===== src/rtl/rv32_alu.sv =====
// RV32I/RV32M integer execute unit with a single registered result (latency 1).
// Define ALU_MEXT_EN to build the multiply/divide path; otherwise opcodes 10-17 return 0.
module rv32_alu #(
    parameter int XLEN = 32
) (
    input  logic            clk,
    input  logic            rst,
    input  logic [XLEN-1:0] a,
    input  logic [XLEN-1:0] b,
    input  logic [4:0]      alu_op,
    output logic [XLEN-1:0] result
);

    localparam logic [4:0] ALU_ADD    = 5'd0;
    localparam logic [4:0] ALU_SUB    = 5'd1;
    localparam logic [4:0] ALU_XOR    = 5'd2;
    localparam logic [4:0] ALU_OR     = 5'd3;
    localparam logic [4:0] ALU_AND    = 5'd4;
    localparam logic [4:0] ALU_SSL    = 5'd5;
    localparam logic [4:0] ALU_SRL    = 5'd6;
    localparam logic [4:0] ALU_SRA    = 5'd7;
    localparam logic [4:0] ALU_SLT    = 5'd8;
    localparam logic [4:0] ALU_SLTU   = 5'd9;
`ifdef ALU_MEXT_EN
    localparam logic [4:0] ALU_MUL    = 5'd10;
    localparam logic [4:0] ALU_MULH   = 5'd11;
    localparam logic [4:0] ALU_MULHSU = 5'd12;
    localparam logic [4:0] ALU_MULHU  = 5'd13;
    localparam logic [4:0] ALU_DIV    = 5'd14;
    localparam logic [4:0] ALU_DIVU   = 5'd15;
    localparam logic [4:0] ALU_REM    = 5'd16;
    localparam logic [4:0] ALU_REMU   = 5'd17;
`endif

    logic [XLEN-1:0] result_d;
    logic [XLEN-1:0] result_q;
    logic [4:0]      shamt;

    assign shamt = b[4:0];

`ifdef ALU_MEXT_EN
    // One shared 64-bit multiplier: operands are sign- or zero-extended per opcode,
    // and the low 64 bits of the extended product are exact for all four variants.
    logic              mul_a_signed;
    logic              mul_b_signed;
    logic [63:0]       mul_a_ext;
    logic [63:0]       mul_b_ext;
    logic [63:0]       mul_prod;

    assign mul_a_signed = (alu_op == ALU_MULH) || (alu_op == ALU_MULHSU);
    assign mul_b_signed = (alu_op == ALU_MULH);
    assign mul_a_ext    = {{32{mul_a_signed & a[31]}}, a};
    assign mul_b_ext    = {{32{mul_b_signed & b[31]}}, b};
    assign mul_prod     = mul_a_ext * mul_b_ext;

    // One shared unsigned divider; signed ops divide magnitudes and fix signs after.
    logic              div_signed;
    logic              div_by_zero;
    logic [XLEN-1:0]   a_abs;
    logic [XLEN-1:0]   b_abs;
    logic [XLEN-1:0]   dvd;
    logic [XLEN-1:0]   dvs;
    logic [XLEN-1:0]   quo_mag;
    logic [XLEN-1:0]   rem_mag;
    logic [XLEN-1:0]   quo_s;
    logic [XLEN-1:0]   rem_s;

    assign div_signed  = (alu_op == ALU_DIV) || (alu_op == ALU_REM);
    assign div_by_zero = (b == '0);
    assign a_abs       = a[31] ? (~a + 1'b1) : a;
    assign b_abs       = b[31] ? (~b + 1'b1) : b;
    assign dvd         = div_signed ? a_abs : a;
    assign dvs         = div_by_zero ? {{(XLEN-1){1'b0}}, 1'b1} : (div_signed ? b_abs : b);
    assign quo_mag     = dvd / dvs;
    assign rem_mag     = dvd % dvs;
    // 0x80000000 / -1 falls out naturally: magnitude 0x80000000, positive sign.
    assign quo_s       = (a[31] ^ b[31]) ? (~quo_mag + 1'b1) : quo_mag;
    assign rem_s       = a[31] ? (~rem_mag + 1'b1) : rem_mag;
`endif

    always_comb begin
        result_d = '0;
        case (alu_op)
            ALU_ADD:    result_d = a + b;
            ALU_SUB:    result_d = a - b;
            ALU_XOR:    result_d = a ^ b;
            ALU_OR:     result_d = a | b;
            ALU_AND:    result_d = a & b;
            ALU_SSL:    result_d = a << shamt;
            ALU_SRL:    result_d = a >> shamt;
            ALU_SRA:    result_d = $unsigned($signed(a) >>> shamt);
            ALU_SLT:    result_d = {{(XLEN-1){1'b0}}, ($signed(a) < $signed(b))};
            ALU_SLTU:   result_d = {{(XLEN-1){1'b0}}, (a < b)};
`ifdef ALU_MEXT_EN
            ALU_MUL:    result_d = mul_prod[31:0];
            ALU_MULH:   result_d = mul_prod[63:32];
            ALU_MULHSU: result_d = mul_prod[63:32];
            ALU_MULHU:  result_d = mul_prod[63:32];
            ALU_DIV:    result_d = div_by_zero ? '1 : quo_s;
            ALU_DIVU:   result_d = div_by_zero ? '1 : quo_mag;
            ALU_REM:    result_d = div_by_zero ? a : rem_s;
            ALU_REMU:   result_d = div_by_zero ? a : rem_mag;
`endif
            default:    result_d = '0;
        endcase
    end

    always_ff @(posedge clk) begin
        if (rst) begin
            result_q <= '0;
        end else begin
            result_q <= result_d;
        end
    end

    assign result = result_q;

endmodule


===== config.mk =====
export PLATFORM = ihp-sg13g2
export DESIGN_NAME = rv32_alu
export DESIGN_NICKNAME = d
export VERILOG_FILES = /design/src/rtl/rv32_alu.sv
export SDC_FILE = /design/constraint.sdc
export NUM_CORES = 1
export LEC_CHECK = 0
export BUFFER_PORTS_ARGS = -buffer_cell sg13g2_buf_2
export CORE_MARGIN = 17
export CORE_UTILIZATION = 55
export DETAILED_ROUTE_END_ITERATION = 6
export GPL_ROUTABILITY_DRIVEN = 1
export PLACE_DENSITY = 0.77
export SLEW_MARGIN = 20
export SYNTH_ARGS = -nofsm -noshare
export SYNTH_HDL_FRONTEND = slang
export SYNTH_SLANG_ARGS = --single-unit
export TNS_END_PERCENT = 10

===== constraint.sdc =====
create_clock -name clk -period 2.2 [get_ports clk]
set_clock_uncertainty 0.2 [all_clocks]
set_input_delay 0.11 -clock clk [delete_from_list [all_inputs] [get_ports clk]]
set_output_delay 0.11 -clock clk [all_outputs]
set_load 0.01 [all_outputs]

# After elaboration in Yosys (flattened, before gate mapping)
# Index checks and enable logic that the tools add are counted.
[classes] addsub=2 order_cmp=2 n_eq_ne=9 shift=3 muxes=1 n_bitwise=3 n_reduce_logical=1
[ops] operator="one-hot mux 32 bit (10 select lines)" n=1
[ops] operator="less-than comparator 32 bit" n=2
[ops] operator="adder 32 bit" n=1
[ops] operator="AND 32 bit" n=1
[ops] operator="OR 32 bit" n=1
[ops] operator="<< shifter 32 x 5 -> 32 bit" n=1
[ops] operator=">> shifter 32 x 5 -> 32 bit" n=1
[ops] operator=">>> shifter 32 x 5 -> 32 bit" n=1
[ops] operator="subtractor 32 bit" n=1
[ops] operator="bitwise XOR 32 bit" n=1
[ops] operator="equality test 5 x 3 -> 1 bit (second input constant)" n=4
[ops] operator="equality test 5 x 2 -> 1 bit (second input constant)" n=2
[ops] operator="equality test 5 x 4 -> 1 bit (second input constant)" n=2
[ops] operator="equality test 5 x 1 -> 1 bit (second input constant)" n=1
[ops] operator="logical NOT 5 bit" n=1
[totals] register_bits=32 input_bits=71 output_inout_bits=32

# Longest topological paths before layout
[depth] word_depth=2 ltp_mapped=18 ltp_nobuf=13

# Least setup slack after synthesis
# OpenSTA, ideal clock, no wires.
[synth_timing] kind="in2reg" from="input port a[0]" to="register result_q[22], in the netlist result[22]" setup_ns=0.127 arrival_ns=1.806 required_time_ns=1.873 setup_slack_ns=0.066 path_stages=17 n_path_buf=4 path_cell_list="buf_4 > nand2b_2 > o21ai_1 > buf_2 > nand4_1 > and4_1 > o21ai_1 > buf_2 > a21oi_2 > o21ai_1 > a21o_1 > buf_4 > a221oi_1 > nor3_1 > mux2_1 > o21ai_1 > a21oi_1"
[synth_between] elab_chain_len=2
[synth_lines] item="start, declared" line_no="8" source="input logic [XLEN-1:0] a,"
[synth_lines] item="subtractor 32 bit, or another cell as far along" line_no="85" source="ALU_SUB: result_d = a - b;"
[synth_lines] item="one-hot mux 32 bit (10 select lines) *" line_no="83" source="case (alu_op)"
[synth_lines] item="end signal, assigned" line_no="112" source="result_q <= result_d;"
[synth_lines] item="end, declared" line_no="36" source="logic [XLEN-1:0] result_q;"
# Mark *: on every way between the ends. The rest lies on a longest branch, timed or not.
# A chain may end at the register's enable or synchronous reset.

# Final worst setup path
[layout_timing] from="input port b[0]" to="register result_q[30], in the netlist result[30]"
[layout_between] elab_chain_len=2
[layout_lines] item="start, declared" line_no="9" source="input logic [XLEN-1:0] b,"
[layout_lines] item="subtractor 32 bit, or another cell as far along" line_no="85"
[layout_lines] item="one-hot mux 32 bit (10 select lines) *" line_no="83"
# Marked as above.

==> results.toml <==
[yosys]
netlist_area_um2 = 16130
ys_seq_elements = 32
synth_top_area_frac = 0.09786
syn_inst = 1511
syn_avg_cell_area_um2 = 10.68
ys.warnings.count = 1
synth_top_area_cell = "mux2_1"
yosysUniqueCellTypes = 38
synth.area.top_cells = "mux2_1 (9.8%), dfrbpq_1 (9.7%), a21oi_1 (9.1%)"
ys.flop_type = "dfrbpq_1"
seq_area_frac_synth = 0.09718

[floorplan]
fp.dieArea_um2 = 42130
num_rows = 44
die_x_um = 205.3
core_um2 = 28420
die_h_um = 205.3
io_pins = 103
taps = 0
initial_core_util = 0.5676

[run_status]
outcome = "finished, violations left"
violations = "negative setup slack"

[routing]
drt_iter0_drc = 1306
viasPerCell = 6.711
totalWireLength_um = 49220
antenna_left = 0
dr.pass1.iters = 5
metal4_length_um = 5934
routedWlPerCell_um = 26.52
vias = 12456
metal2Wirelength_um = 21720
dr_wl_metal3_um = 21190
drc = 0

[cts]
cts_buffers = 9
htree_num_levels = 3
cts_max_path_buffers = 2
clk_pin_slew_ns = 0.03
cts_num_sinks = 32
root_buffer = "buf_8"
cts_tree = "built"

[global_route]
grt_pass1_vias = 11380
grt_pass1_wl_um = 74730
grt_overflow = 0
antenna_found_initial = 0
grt_max_degree = 9
grt_use_total = 0.1512

[pwr]
p_leak_nw = 669.7
power.total_w = 0.002766
powerDensity_nw_per_um2 = 145.5
peakVddDrop_mv = 5.396

[final_layout]
stdcell_count = 1856
area_growth_pct = 17.82
diodes = 0
drive_above_1_share = 0.09806
finish.net_count = 1929
largest_reg_flops = 32

[placement]
port_buffers = 102
place_inst = 1836
place_congestion = 0.6551
dpl.hpwl_um = 41540

[timing]
report.final.slew_viol_count = 0
timing.final.ws_setup_ns = -0.08974
period_minus_slack_ns = 2.290
hold_violations = 0
fin_crit_sh = 1.041
slew_headroom = 0.7442
tightest_slew_ns = 0.6414
max_freq_mhz = 436.7
rsz0062_at_grt = "true"
setup_viol = 4
drv_fanout = 0

[worst_setup_path]
critPathMaxStageDelay_ns = 0.20
critPathTopFamily = "buffers and inverters"
crit_required_ns = 2.06
cp_max_fo = 5
end_kind = "register"
path_buf_inv = 7
slowest_stage = "o21ai_1"
cp-start-kind = "input port"
worstPathCellList = "buf_16, buf_16, nand4_1, and4_1, nand3_1, buf_4, nand3_1, buf_4, nand4_1, buf_2, a22oi_1, nand3b_1, a221oi_1, buf_2, o21ai_1, buf_1, a21oi_2, xnor2_1, a221oi_1, nor2_1"
crit_type = "input port to register"
crit_arrival_ns = 2.15

[hold_path]
holdCritPathClass = "input port to register"

[flow_run]
drv_cap = 0
through the flow:
stage	util	cell area (um^2)	hold slack [ns]	setup slack [ns]	TNS, ns
2_1_floorplan	-	16360	0.07734	0.06613	0
3_3_place_gp	0.6492	18450	0.1378	-0.3373	-2.719
3_5_place_dp	0.6492	18450	0.1387	-0.3998	-4.773
4_1_cts	0.6604	18770	0.01308	0.009220	0
5_1_grt	0.6687	19010	0.03046	-0.1954	-1.308
6_report	0.6687	19010	0.02946	-0.08974	-0.1710
timing repair:
| item | CTS | global route |
|---|---|---|
| endpoints found under the setup margin | 6 | 26 |
| gates resized for setup | 5 | 27 |
| gates cloned | 0 | 0 |
| hold buffers | 0 | 0 |
| setup buffers | 10 | 3 |
| pin swaps | 12 | 12 |
final cells by class:
type | count | area (um^2)
clock buffers | 9 | 212.3
fillers | 1649 | 9415
tie cells | 32 | 232.2
repair buffers | 495 | 4072
multi-input cells | 1242 | 12670
flip-flops and latches | 32 | 1568
inverters | 46 | 252.2
kinds of logic (layout without fill, tap and decap cells):
group                  count (synthesis)  count (layout)  synth area share
AO/OA/AOI/OAI                        443             443            0.2783
XOR/XNOR                              66              66           0.05939
buffers and inverters                236             550            0.1215
flip-flops                            32              32           0.09718
multiplexers                          92              92            0.1097
other                                  1              32         0.0004499
AND/OR/NAND/NOR                      641             641            0.3335
cell usage in the layout (no fill, tap or decap), drive strengths merged:
cell type and instances:
nand3 59, nand4 16, mux4 5, or4 1, or2 27, inv 46
a21o 36, dfrbpq 32, nor2 189, or3 6, nand2 133, a22oi 35
and4 3, nor2b 62, nand2b 55, xor2 23, xnor2 43, nor4 11
a21oi 167, and3 4, nor3 44, and2 26, buf 504, o21ai 159
nand3b 5, tiehi 32, mux2 87, a221oi 46
layer usage:
| metal | part of all wire | GRT usage |
|---|---|---|
| Metal2 | 0.44 | 0.3704 |
| Metal3 | 0.43 | 0.2327 |
| Metal4 | 0.12 | 0.01873 |
| Metal5 | 0.0076 | 0 |
cell usage after synthesis (2+ instances only):
| cell | n |
|---|---|
| a21o_1 | 36 |
| a21oi_1 | 162 |
| a21oi_2 | 5 |
| a221oi_1 | 46 |
| a22oi_1 | 35 |
| and2_1 | 26 |
| and3_1 | 4 |
| and4_1 | 3 |
| buf_1 | 138 |
| buf_2 | 28 |
| buf_4 | 15 |
| buf_8 | 8 |
| dfrbpq_1 | 32 |
| inv_1 | 45 |
| mux2_1 | 87 |
| mux4_1 | 5 |
| nand2_1 | 133 |
| nand2b_1 | 54 |
| nand3_1 | 59 |
| nand3b_1 | 5 |
| nand4_1 | 16 |
| nor2_1 | 188 |
| nor2b_1 | 60 |
| nor2b_2 | 2 |
| nor3_1 | 43 |
| nor4_1 | 11 |
| o21ai_1 | 159 |
| or2_1 | 27 |
| or3_1 | 6 |
| xnor2_1 | 43 |
| xor2_1 | 23 |
final timing paths:
| kind | from | to | slack (ns) | depth (start not counted) |
|---|---|---|---|---|
| max | b[0] | result[30]$_SDFF_PP0_ | -0.09 | 20 |
| min | rst | result[0]$_SDFF_PP0_ | 0.03 | 5 |
report_power, final:
| group | switching [W] | internal, W |
|---|---|---|
| Combinational | 0.000829 | 0.000626 |
| Sequential | 0.00000268 | 0.000810 |
| Clock | 0.000198 | 0.000300 |
| Total | 0.00103 | 0.00174 |
Note: power is estimated with default switching activity, not from simulation.
